### src/rtl/counter_pkg.sv
// ============================================================================
// counter_pkg : mode encodings and parameter legality check for counters
// Rev 1.0
// ============================================================================
`default_nettype none

package counter_pkg;

  typedef enum logic [1:0] {
    MODE_HOLD = 2'b00,
    MODE_DOWN = 2'b01,
    MODE_UP   = 2'b10,
    MODE_LOAD = 2'b11
  } mode_e;

  function automatic bit params_legal(input int width, input int modulus,
                                      input int prescale);
    if (width < 1 || width > 62) return 1'b0;
    if (modulus < 2) return 1'b0;
    if (longint'(modulus) > (longint'(1) << width)) return 1'b0;
    return (prescale >= 1);
  endfunction

endpackage

`default_nettype wire

### src/rtl/clk_prescaler.sv
// ============================================================================
// clk_prescaler : enable-gated divide-by-PRESCALE step generator
// Rev 1.0
// ============================================================================
`default_nettype none

module clk_prescaler #(
  parameter int PRESCALE = 1
) (
  input  logic clk,
  input  logic clr,
  input  logic enable,
  input  logic sync_clear,
  output logic tick
);

  // A 1-bit counter pinned at zero covers PRESCALE=1 with the same datapath.
  localparam int PS_W = (PRESCALE > 1) ? $clog2(PRESCALE) : 1;
  localparam logic [PS_W-1:0] PS_LAST = PS_W'(PRESCALE - 1);

  logic [PS_W-1:0] ps;

  always_ff @(posedge clk or negedge clr) begin
    if (!clr) begin
      ps <= '0;
    end else if (sync_clear) begin
      ps <= '0;
    end else if (enable) begin
      ps <= (ps == PS_LAST) ? '0 : ps + 1'b1;
    end
  end

  assign tick = enable & (ps == PS_LAST);

endmodule

`default_nettype wire

### src/rtl/mod_updown_counter.sv
// ============================================================================
// mod_updown_counter : modulo-N up/down/hold/load counter, cascadable tc
// Rev 1.0
// ============================================================================
`default_nettype none

module mod_updown_counter
  import counter_pkg::*;
#(
  parameter int WIDTH    = 4,
  parameter int MODULUS  = 10,
  parameter int PRESCALE = 1
) (
  input  logic             clk,
  input  logic             clr,
  input  logic             enable,
  input  logic [1:0]       mode,
  input  logic [WIDTH-1:0] din,
  output logic [WIDTH-1:0] q,
  output logic [WIDTH-1:0] qbar,
  output logic             tc,
  output logic             wrap
);

  generate
    if (!params_legal(WIDTH, MODULUS, PRESCALE)) begin : g_param_check
      $error("mod_updown_counter: illegal WIDTH/MODULUS/PRESCALE combination");
    end
  endgenerate

  localparam logic [WIDTH-1:0] Q_MAX = WIDTH'(MODULUS - 1);

  logic             counting;
  logic             loading;
  logic             ps_enable;
  logic             step;
  logic [WIDTH-1:0] q_next;

  assign counting  = (mode == MODE_UP) || (mode == MODE_DOWN);
  assign loading   = (mode == MODE_LOAD);
  assign ps_enable = enable & counting;

  clk_prescaler #(
    .PRESCALE (PRESCALE)
  ) u_prescaler (
    .clk        (clk),
    .clr        (clr),
    .enable     (ps_enable),
    .sync_clear (loading),
    .tick       (step)
  );

  // Up-count uses >= so a forced out-of-range value recovers to 0.
  always_comb begin
    q_next = q;
    case (mode)
      MODE_UP:   if (step) q_next = (q >= Q_MAX) ? '0 : q + 1'b1;
      MODE_DOWN: if (step) q_next = (q == '0) ? Q_MAX : q - 1'b1;
      MODE_LOAD: q_next = (din > Q_MAX) ? Q_MAX : din;
      default:   q_next = q;
    endcase
  end

  assign tc   = step & (((mode == MODE_UP) && (q == Q_MAX)) ||
                        ((mode == MODE_DOWN) && (q == '0)));
  assign qbar = ~q;

  always_ff @(posedge clk or negedge clr) begin
    if (!clr) begin
      q    <= '0;
      wrap <= 1'b0;
    end else begin
      q    <= q_next;
      wrap <= tc;
    end
  end

endmodule

`default_nettype wire

### config.mk
export PLATFORM = asap7
export DESIGN_NAME = mod_updown_counter
export DESIGN_NICKNAME = d
export VERILOG_FILES = /design/src/rtl/counter_pkg.sv /design/src/rtl/clk_prescaler.sv /design/src/rtl/mod_updown_counter.sv
export SDC_FILE = /design/constraint.sdc
export NUM_CORES = 1
export LEC_CHECK = 0
export BUFFER_PORTS_ARGS = -buffer_cell BUFx2_ASAP7_75t_R
export CORE_AREA = 1 1 5.1 5.3
export CORNER = WC
export DETAILED_ROUTE_END_ITERATION = 8
export DIE_AREA = 0 0 6.1 6.3
export GPL_ROUTABILITY_DRIVEN = 0
export HOLD_SLACK_MARGIN = 5.0
export PLACE_DENSITY = 0.76
export SLEW_MARGIN = 20
export SYNTH_ARGS = -nofsm -noshare
export SYNTH_HDL_FRONTEND = slang
export SYNTH_SLANG_ARGS = --single-unit
### constraint.sdc
# times in ps, capacitances in fF
create_clock -name clk -period 420 [get_ports clk]
set_clock_uncertainty 10 [all_clocks]
set_input_delay 42 -clock clk [delete_from_list [all_inputs] [get_ports clk]]
set_output_delay 42 -clock clk [all_outputs]
set_load 2 [all_outputs]
==> metrics.md, run 1 <==
| Metric | Value |
|---|---|
| Status | `finished, final reports clean` |
| GRT Residual Overflow | `0` |
| Crit path largest cell delay | `about 120 ps` |
| Core Footprint | `16.4 um^2` |
| Max Freq | `2570 MHz` |
| Gate Count Post-Synth | `64` |
| Synth cell types | `28` |
| Crit path cell chain | `INVx2 > AO32x1 > AND4x1 > BUFx2` |
| Setup WS post-layout | `just over 30 ps` |
| Clock latency on the worst-skew pair | `between 50 and 60 ps` |
| Least-Margin Pin Slew | `around 100 ps` |
| Comb pwr share | `55.9%` |
| CP max FO | `7` |
| Rows | `15` |
| Final max-slew violation count | `0` |
| CP max-delay cell | `DFFASRHQNx1` |
| Int Power | `37.9 uW` |
| Clk root buf | `BUFx2` |
| Part of the Yosys area used for sequential elements | `24.4%` |
| Die Y | `between 6 and 7 um` |
| Sinks on the clock net | `5` |
| Post_cts resized | `0` |
| Clock buffer count from CTS | `3` |
| Clock buffer depth | `2` |
| Synthesis-stage register bit count | `5` |
| Fin crit period | `~390 ps` |
| Fin cells | `between 100 and 150` |
| # fillers | `95` |
| Pwr Total | `around 62 uW` |
| Total die area | `between 30 and 40 um^2` |
| Vias after detailed routing | `696` |
| Unrepaired setup endpoints after global routing | `false` |
| Number of global-route vias before repair | `roughly 620` |
| Worst min path class | `input pin to async pin` |
| Startpoint Class | `flop` |
| Dpl hpwl | `approximately 130 um` |
| Avg Cell Area, Syn | `between 0.1 and 0.15 um^2` |
| First-pass GRT wire length | `approximately 270 um` |
| Crit path kind | `flop to output port` |
| Flop pwr share | `roughly a quarter` |
| Commonest non-fill, non-tap cell in the layout | `BUFx2` |
| Maxcap violations | `0` |
| Post-route DRC | `0` |
| Placed Cells | `roughly 110` |
| Top Layer Used | `M5` |
| DR WL M4 | `around 25 um` |
| Ys flop type | `DFFASRHQNx1` |
| # IOs | `19` |
| Worst VDD drop | `about 1.9 mV` |
| DRT antenna net count | `0` |
| Die W | `roughly 6.1 um` |
| Seq. cell area | `around 1.9 um^2` |
| # setup viols final | `0` |
| TritonRoute pass-1 iters | `2` |
| Leak | `~0.098 uW` |
| Initial detailed-routing violation count | `7` |
| Starting Density | `47.4%` |
| Commonest non-fill, non-tap cells in the layout | `32 x BUFx2, 9 x AO21x1, 7 x NAND2x1` |
| NetSw | `around 24 uW` |
| Pre-CTS WS | `about 45 ps` |
| Clock share of power | `between 10% and 20%` |
| Wire length per cell | `approximately 1.4 um` |
| Vias per cell | `5.66` |
| CP startpoint | `q[0]` |
| Asr flop ratio synth | `100%` |
| Switching Fraction | `roughly two fifths` |
| Worst setup EP type | `output port` |
| Top Family by Delay on Critical Path | `flip-flops` |
| M2 WL | `50 um` |
| Area Overhead vs Synth | `31.9%` |
| Final nets | `103` |
| CTS tree | `done` |
| CP Data Required Time | `368 ps` |
| P per Cell Area | `roughly 6000 nW/um^2` |
| Multi-input logic area | `4.48 um^2` |
| Port bufs | `18` |
| R2r startpoint | `q[3]` |
| Area of the mapped netlist | `about 7.8 um^2` |
| M3 wire len | `between 80 and 90 um` |
| H-Tree Depth | `1` |
| Yosys warning count | `1` |
| Share of layout cells above drive strength 1 | `53.8%` |
| Pin count of the biggest net entering global routing | `11` |
| Arr. time, crit path | `between 300 and 400 ps` |
| GRT Overall Usage | `5.78%` |
| Final hold violation count | `0` |
| Final setup TNS | `0 ps` |
| Bufs and invs on worst path | `2` |
| Slew margin rel. | `68.7%` |
| # diodes | `0` |
| Post-Route WL | `around 170 um` |
| Clock slew at reported path FFs | `around 19 ps` |
| Tcrit/Tclk final | `92.6%` |
## power by group through the flow
| stage | clock network (uW) | registers, uW | logic (uW) |
|---|---|---|---|
| finish | 11.8 | 15.5 | 34.6 |
| global route | 12.4 | 15.7 | 36.1 |
| CTS | 11.9 | 16.5 | 30.8 |
| detailed placement | 0 | 16.7 | 30.5 |
| global placement | 0 | 16.6 | 30.3 |
| floorplan | 0 | 14.1 | 28.5 |
## state kept, by name, indices dropped and copies added, names as in the netlist
register  cells
q             4
wrap          1
## layout make-up
class                      count  area share (%)
timing repair buffer          28            19.9
clock buffer                   4            2.84
multi-input combinational     43            43.7
inverter                       8            4.41
tie                            5            2.13
tap                           30            8.53
sequential                     5            18.5
## synthesized netlist by cell type, types with 2 or more instances
| cell | number | area [um^2] |
|---|---|---|
| AO32x1 | 2 | 0.233 |
| OR4x1 | 2 | 0.204 |
| INVx1 | 4 | 0.175 |
| BUFx3 | 4 | 0.350 |
| INVx2 | 2 | 0.117 |
| NAND2x1 | 7 | 0.612 |
| AO21x1 | 9 | 0.787 |
| BUFx6f | 2 | 0.292 |
| AND2x2 | 5 | 0.437 |
| NOR2x1 | 2 | 0.175 |
| XNOR2x2 | 2 | 0.321 |
| AOI22x1 | 2 | 0.292 |
| DFFASRHQNx1 | 5 | 1.90 |
| OA211x2 | 2 | 0.233 |
## metrics by stage
| stage | cell area, um^2 | utilization [%] | hold WS (ps) |
|---|---|---|---|
| after floorplan | 7.95 | - | 3.75 |
| after global placement | 9.37 | 57.2 | 29.7 |
| after detailed placement | 9.37 | 57.2 | 29.7 |
| after CTS | 9.81 | 59.8 | 18.4 |
| after global routing | 10.2 | 62.5 | 17.8 |
| final | 10.2 | 62.5 | 19.1 |
## layer usage
| metal | GRT usage [%] | vias to the layer above |
|---|---|---|
| M3 | 11.2 | 59 |
| M1 | - | 268 |
| M4 | 3.33 | 10 |
| M7 | 0 | - |
| M5 | 2.50 | 0 |
| M6 | 0 | 0 |
| M2 | 11.4 | 359 |
## cell families after synthesis
logic type	count (synthesis)	share of synthesized area (%)
flip-flops	5	24.4
XOR/XNOR	3	6.19
AO/OA/AOI/OAI	18	24.6
other	1	0.563
AND/OR/NAND/NOR	22	26.8
buffers and inverters	15	17.4
## path summary, 6_finish.rpt
kind / cells past startpoint / slack, ps / endpoint
worst max-delay path: 4 / 31 / tc
worst min-delay path: 3 / 19 / q[3]
worst max register to register: 6 / 41 / q[3]
worst min register to register: 1 / 121 / wrap
max in group asynchronous: 3 / 365 / wrap
min in group clk: 2 / 22 / wrap
## timing repair
item	4_1_cts	5_1_grt
endpoints found under the hold margin	5	0
setup buffers	0	6
setup endpoints to repair	0	1
hold buffers	2	0
## worst min-delay path: cells and delay by family
| family | cells | cell delay (ps) |
|---|---|---|
| buffers and inverters | 3 | 76 |
Power figures use the tool's default switching activity.
==> inputs of run 2 (changes only) <==
--- a/config.mk
+++ b/config.mk
@@ -5,6 +5,7 @@
 export SDC_FILE = /design/constraint.sdc
 export NUM_CORES = 1
 export LEC_CHECK = 0
+export ABC_AREA = 1
 export BUFFER_PORTS_ARGS = -buffer_cell BUFx2_ASAP7_75t_R
 export CORE_AREA = 1 1 5.1 5.3
 export CORNER = WC
@@ -12,7 +13,7 @@
 export DIE_AREA = 0 0 6.1 6.3
 export GPL_ROUTABILITY_DRIVEN = 0
 export HOLD_SLACK_MARGIN = 5.0
-export PLACE_DENSITY = 0.76
+export PLACE_DENSITY = 0.77
 export SLEW_MARGIN = 20
 export SYNTH_ARGS = -nofsm -noshare
 export SYNTH_HDL_FRONTEND = slang
==> run 2 against run 1 <==
  * Register-to-register slack improved by 36 ps
  * Total power rose by 4.2%
  * Final cell count rose by 0.81%
  * Routed wire length fell by 12%
  * Global-route usage fell by 0.58 points
  * Sequential power rose by 15%
  * Combinational power barely moved
  * Synthesized cell count rose by 7.8%
  * Area after synthesis rose by 2.3%
  * Hold slack got worse by 6.6 ps
  * Setup slack got worse by 15 ps
  * Largest cell class unchanged
==> metrics.md, run 2 <==
| Metric | Value |
|---|---|
| Status | `finished, final reports clean` |
| Post-CTS setup buffers | `0 (unchanged)` |
| Maxcap violations | `0 (unchanged)` |
| Wire length per cell | `1.22 um (-12%)` |
| Reg with most FFs | `q` |
| Fin crit period | `404 ps (+14.6 ps)` |
| Unrepaired setup endpoints after global routing | `false` |
| Top Family by Delay on Critical Path | `flip-flops` |
| Synth top area cells | `DFFASRHQNx1 24%, NAND2x1 17%, AOI21x1 16%` |
| Final Cell Area | `10.4 um^2 (+1.7%)` |
| Least-Margin Pin Slew | `126 ps (+25.7 ps)` |
| Share of layout cells above drive strength 1 | `35.1% (-19 points)` |
| Post-route DRC | `0 (unchanged)` |
| Slew margin rel. | `60.7% (-8.0 points)` |
| CP Data Required Time | `368 ps (about the same)` |
| # setup viols final | `0 (unchanged)` |
| Core Util, Final | `63.6% (+1.1 points)` |
| # diodes | `0 (unchanged)` |
| Synth cell count leaders | `15 x NAND2x1, 11 x AOI21x1, 9 x INVx1, 9 x NOR2x1, 6 x OAI21x1` |
| M3 Usage GRT | `10.5% (-0.73 points)` |
| M4 GRT Util | `3.78% (+0.46 points)` |
| Part of the Yosys area used for sequential elements | `23.9% (-0.54 points)` |
| Clock slew at reported path FFs | `19 ps (about the same)` |
| Crit path largest cell delay | `134 ps (+14 ps)` |
| Sinks on the clock net | `5 (unchanged)` |
| Largest regs | `q x4, wrap x1` |
| Tcrit/Tclk final | `96.1% (+3.5 points)` |
| H-Tree Depth | `1 (unchanged)` |
| P per Cell Area | `6190 nW/um^2 (+2.5%)` |
| # fillers | `107 (+13%)` |
| Worst min path class | `input pin to flop` |
| GRT M2 Usage | `9.67% (-1.7 points)` |
| Synth cell types | `18 (-36%)` |
| Asr flop ratio synth | `100% (unchanged)` |
| Crit path kind | `flop to output port` |
| First-pass GRT wire length | `249 um (-8.8%)` |
| Synthesis-stage register bit count | `5 (unchanged)` |
| Post-Route WL | `151 um (-12%)` |
| Top-area cell type share of the netlist area | `23.9% (-0.54 points)` |
| Final nets | `104 (+0.97%)` |
| Bufs and invs on worst path | `1 (-1)` |
| Commonest non-fill, non-tap cell in the layout | `BUFx2` |
| Area Overhead vs Synth | `31.2%` |
| Dpl hpwl | `126 um (-3.8%)` |
| Leak | `0.0891 uW (-9.1%)` |
| Clock buffer count from CTS | `3 (unchanged)` |
| Area of the mapped netlist | `7.95 um^2 (+2.3%)` |
| DP Area | `9.93 um^2 (+5.9%)` |
| Final max-slew violation count | `0 (unchanged)` |
| Crit path cell chain | `NAND2x1 > OR3x1 > AOI21x1 > BUFx2` |
| Yosys warning count | `1 (unchanged)` |
| DRT antenna net count | `0 (unchanged)` |
| Pin count of the biggest net entering global routing | `8 (-3)` |
| Rows | `15 (unchanged)` |
| GRT Overall Usage | `5.20% (-0.58 points)` |
| Ys flop type | `DFFASRHQNx1` |
| Vias after detailed routing | `655 (-5.9%)` |
| Number of global-route vias before repair | `609 (-2.4%)` |
| Commonest non-fill, non-tap cells in the layout | `24 x BUFx2, 14 x NAND2x1, 11 x AOI21x1` |
| # IOs | `19 (unchanged)` |
| Max FFs per register | `4 (unchanged)` |
| Clk root buf | `BUFx2` |
| TritonRoute pass-1 iters | `1 (-1)` |
| Busiest grt layer | `M3` |
| GRT Residual Overflow | `0 (unchanged)` |
| Worst VDD drop | `2.46 mV (+29%)` |
| Worst setup EP type | `output port` |
| Dominant cell type by area after synthesis | `DFFASRHQNx1` |
| Initial detailed-routing violation count | `0 (-7)` |
| CP max FO | `7 (unchanged)` |
| Final hold violation count | `0 (unchanged)` |
| Total die area | `38.4 um^2 (unchanged)` |
| Arr. time, crit path | `352 ps (+15 ps)` |
| Max Freq | `2480 MHz (-3.6%)` |
| CP max-delay cell | `DFFASRHQNx1` |
| Final setup TNS | `0 ps (unchanged)` |
| Port bufs | `18 (unchanged)` |
| CTS tree | `done` |
| Startpoint Class | `flop` |
| Avg Cell Area, Syn | `0.115 um^2 (-5.2%)` |
| Top-count cell post-synth | `NAND2x1` |
| Die W | `6.10 um (unchanged)` |
| Die Y | `6.30 um (unchanged)` |
| Vias per cell | `5.28 (-6.6%)` |
| Clock buffer depth | `2 (unchanged)` |
| Core Footprint | `16.4 um^2 (unchanged)` |
| Starting Density | `48.4% (+1.1 points)` |
| Clock latency on the worst-skew pair | `52 ps (about the same)` |
| Gate Count Post-Synth | `69 (+7.8%)` |
## run 2: what timing repair did
item | 4_1_cts | 5_1_grt
resized for setup | 0 | 1
hold endpoints to repair | 5 | 0
hold buffers | 2 | 0
endpoints found under the setup margin | 0 | 1
## run 2: cell type report
cell class,instances,area (um^2),area share [%]
timing repair buffer,20,1.46,14.0
tie,5,0.219,2.10
sequential,5,1.90,18.2
inverter,11,0.525,5.03
clock buffer,4,0.292,2.80
tap,30,0.875,8.39
multi-input combinational,49,5.16,49.5
## run 2: metrics by stage
step | hold WS, ps | power (uW) | std cells | setup WS (ps)
2_1_floorplan | 3.75 | 44.7 | 73 | 87.6
3_3_place_gp | 29.9 | 51.4 | 118 | 75.7
3_5_place_dp | 30.2 | 51.6 | 118 | 72.9
4_1_cts | 13.6 | 63.8 | 124 | 10.0
5_1_grt | 14.4 | 66.7 | 124 | 11.1
6_report | 12.5 | 64.5 | 124 | 16.4
## run 2: per-layer routing
layer / part of all wire [%] / wire (um)
M7: 0 / 0
M6: 0 / 0
M5: 2.0 / 3
M4: 15 / 23
M3: 50 / 76
M2: 32 / 48
## run 2: kinds of logic (layout without fill, tap and decap cells)
kind of cell | after synthesis | count (layout) | share of synthesized area [%]
buffers and inverters | 14 | 35 | 11.4
XOR/XNOR | 2 | 2 | 4.04
flip-flops | 5 | 5 | 23.9
AND/OR/NAND/NOR | 29 | 29 | 33.9
AO/OA/AOI/OAI | 18 | 18 | 26.2
other | 1 | 5 | 0.550
## run 2: final timing paths
path	start	to	slack, ps	cells after the start
hold / removal	enable	wrap	12	3
setup reg to reg	q[0]	q[1]	77	6
setup / recovery	q[2]	tc	16	4
hold reg to reg	q[3]	wrap	127	2
min in group asynchronous	clr	wrap	20	3
max in group asynchronous	clr	q[1]	365	3
## run 2: where the power goes
group | internal (uW) | total (uW) | leakage, uW | switching [uW]
Combinational | 14.7 | 34.7 | 0.0737 | 19.9
Clock | 7.41 | 11.9 | 0.00377 | 4.52
Sequential | 12.3 | 17.9 | 0.0117 | 5.58
## run 2: worst register-to-register path: stages, from the launching register on
cell,delay [ps]
DFFASRHQNx1,135
INVx3,32
NAND2x1,43
NAND2x1,30
NOR2x1,22
NOR2x1,21
AOI21x1,18
==> inputs of run 3 (changes only) <==
--- a/config.mk
+++ b/config.mk
@@ -7,13 +7,12 @@
 export LEC_CHECK = 0
 export ABC_AREA = 1
 export BUFFER_PORTS_ARGS = -buffer_cell BUFx2_ASAP7_75t_R
-export CORE_AREA = 1 1 5.1 5.3
+export CORE_UTILIZATION = 45
 export CORNER = WC
 export DETAILED_ROUTE_END_ITERATION = 8
-export DIE_AREA = 0 0 6.1 6.3
 export GPL_ROUTABILITY_DRIVEN = 0
 export HOLD_SLACK_MARGIN = 5.0
-export PLACE_DENSITY = 0.77
+export PLACE_DENSITY = 0.73
 export SLEW_MARGIN = 20
 export SYNTH_ARGS = -nofsm -noshare
 export SYNTH_HDL_FRONTEND = slang
==> run 3 against run 2 <==
  * Core utilization fell by 1.7 points
  * Sequential power barely moved
  * Critical path depth did not move
  * Register-to-register slack improved by 5 ps
  * Clock-buffer cell count did not move
  * Setup slack improved by 9.0 ps
  * Cell area did not move
  * Die area barely moved
==> metrics.md, run 3 (synthesis gave the netlist of run 2 again) <==
| Metric | Value |
|---|---|
| Final setup TNS | `0 ps (unchanged)` |
| Vias after detailed routing | `614 (-6.3%)` |
| DRT antenna net count | `0 (unchanged)` |
| R2r startpoint | `q[0]` |
| Reg-to-Reg End | `q[1]` |
| Post-Route WL | `140 um (-7.3%)` |
| Tcrit/Tclk final | `94.0% (-2.1 points)` |
| Clock buffer depth | `2 (unchanged)` |
| Leak | `0.0891 uW (unchanged)` |
| Worst r2r path cells | `6 (unchanged)` |
| Final max-slew violation count | `0 (unchanged)` |
| Total die area | `38.5 um^2 (about the same)` |
| Area Overhead vs Synth | `31.2% (unchanged)` |
| CP max-delay cell | `DFFASRHQNx1` |
| Pwr Total | `63.8 uW (-1.1%)` |
| Crit path cell chain | `NAND2x1 > OR3x1 > AOI21x1 > BUFx2` |
| Clock slew at reported path FFs | `20 ps (about the same)` |
| Number of global-route vias before repair | `605 (-0.66%)` |
| Post-route DRC | `0 (unchanged)` |
| H-Tree Depth | `1 (unchanged)` |
| # setup viols final | `0 (unchanged)` |
| Sinks on the clock net | `5 (unchanged)` |
| Core Footprint | `16.8 um^2 (+2.7%)` |
| Fin crit period | `395 ps (-8.96 ps)` |
| Worst setup EP type | `output port` |
| R2R Setup Slk | `82 ps (+5 ps)` |
| Port bufs | `18 (unchanged)` |
| Core Util, Final | `61.9% (-1.7 points)` |
| DP Area | `9.93 um^2 (unchanged)` |
| Worst VDD drop | `1.72 mV (-30%)` |
| Setup WS post-layout | `25.4 ps (+8.96 ps)` |
| Post-CTS setup buffers | `0 (unchanged)` |
| # IOs | `19 (unchanged)` |
| Unrepaired setup endpoints after global routing | `false` |
| Clock latency on the worst-skew pair | `53 ps (about the same)` |
| First-pass GRT wire length | `249 um (unchanged)` |
| Rows | `15 (unchanged)` |
| Hold Path Origin | `enable` |
| CP Data Required Time | `368 ps (about the same)` |
| Pre-CTS WS | `71.4 ps (-1.53 ps)` |
| Least-Margin Pin Slew | `127 ps (+1.10 ps)` |
| Max Freq | `2530 MHz (+2.3%)` |
| Wire length per cell | `1.13 um (-7.3%)` |
| TritonRoute pass-1 iters | `2 (+1)` |
| Die Y | `6.20 um (-1.6%)` |
| M2 WL | `48 um (unchanged)` |
| Arr. time, crit path | `343 ps (-9 ps)` |
| GRT Overall Usage | `5.69% (+0.49 points)` |
| Share of layout cells above drive strength 1 | `35.1% (unchanged)` |
| Final Cell Area | `10.4 um^2 (unchanged)` |
| Reg with most FFs | `q` |
| Vias per cell | `4.95 (-6.3%)` |
| Hold path depth | `3 (unchanged)` |
| CTS tree | `done` |
| Max FFs per register | `4 (unchanged)` |
| # diodes | `0 (unchanged)` |
| Initial detailed-routing violation count | `10 (+10)` |
| Largest regs | `q x4, wrap x1` |
| Starting Density | `47.2% (-1.3 points)` |
| Clk root buf | `BUFx2` |
| Commonest non-fill, non-tap cell in the layout | `BUFx2` |
| CP max FO | `7 (unchanged)` |
| P per Cell Area | `6120 nW/um^2 (-1.1%)` |
| Die W | `6.20 um (+1.7%)` |
| DR WL M4 | `21 um (-8.7%)` |
| Slew margin rel. | `60.4% (-0.34 points)` |
| Final nets | `104 (unchanged)` |
| M3 wire len | `64 um (-16%)` |
| Dpl hpwl | `122 um (-3.2%)` |
| Clock buffer count from CTS | `3 (unchanged)` |
| # fillers | `104 (-2.8%)` |
| Worst min path class | `input pin to flop` |
| Commonest non-fill, non-tap cells in the layout | `24 x BUFx2, 14 x NAND2x1, 11 x AOI21x1` |
| Crit path largest cell delay | `131 ps (-3 ps)` |
| Crit path kind | `flop to output port` |
| Maxcap violations | `0 (unchanged)` |
| Final hold violation count | `0 (unchanged)` |
| Hold endpoint | `wrap` |
| Status | `finished, final reports clean` |
| Pin count of the biggest net entering global routing | `8 (unchanged)` |
| Startpoint Class | `flop` |
| GRT Residual Overflow | `0 (unchanged)` |
[run 3: cell counts in the layout (fill, tap and decap cells not counted)]
No cell type changed its count.
[run 3: routing by layer]
metal / share of wire, % / GRT usage (%)
M3: 46 / 10.1
M5: 4.3 / 3.60
M7: 0 / 0
M2: 34 / 11.0
M4: 15 / 3.63
M6: 0 / 0
[run 3: stage by stage]
| step | instances | hold slack [ps] |
|---|---|---|
| CTS | 124 | 11.8 |
| finish | 124 | 13.4 |
| detailed placement | 118 | 30.1 |
| global placement | 118 | 30.0 |
| global route | 124 | 13.7 |
| floorplan | 73 | 3.75 |
[run 3: worst max-delay path by stage]
stage           end  depth (start not counted)  start  slack, ps
6_report         tc                          4   q[2]         25
5_1_grt          tc                          4   q[2]          9
4_1_cts          tc                          4   q[0]         10
3_5_place_dp     tc                          4   q[0]         71
3_3_place_gp     tc                          4   q[0]         74
2_1_floorplan  q[2]                          5   q[1]         88
[run 3: layout make-up]
| type | instances | area [um^2] | share of cell area, % |
|---|---|---|---|
| tap | 30 | 0.875 | 8.39 |
| multi-input combinational | 49 | 5.16 | 49.5 |
| timing repair buffer | 20 | 1.46 | 14.0 |
| tie | 5 | 0.219 | 2.10 |
| sequential | 5 | 1.90 | 18.2 |
| clock buffer | 4 | 0.292 | 2.80 |
| inverter | 11 | 0.525 | 5.03 |
[run 3: what timing repair did]
item / CTS / global route
resized for setup: 0 / 1
setup endpoints to repair: 0 / 1
endpoints found under the hold margin: 5 / 0
hold buffers: 2 / 0
[run 3: report_power, final]
part	internal [uW]	switching, uW
combinational	14.7	19.4
sequential	12.3	5.40
clock	7.41	4.58
[run 3: worst max-delay path: cells and delay by family (launching register included)]
family          cells  cell delay (ps)
compound gates      1               22
flops               1              131
buf+inv             1               37
simple gates        2               98
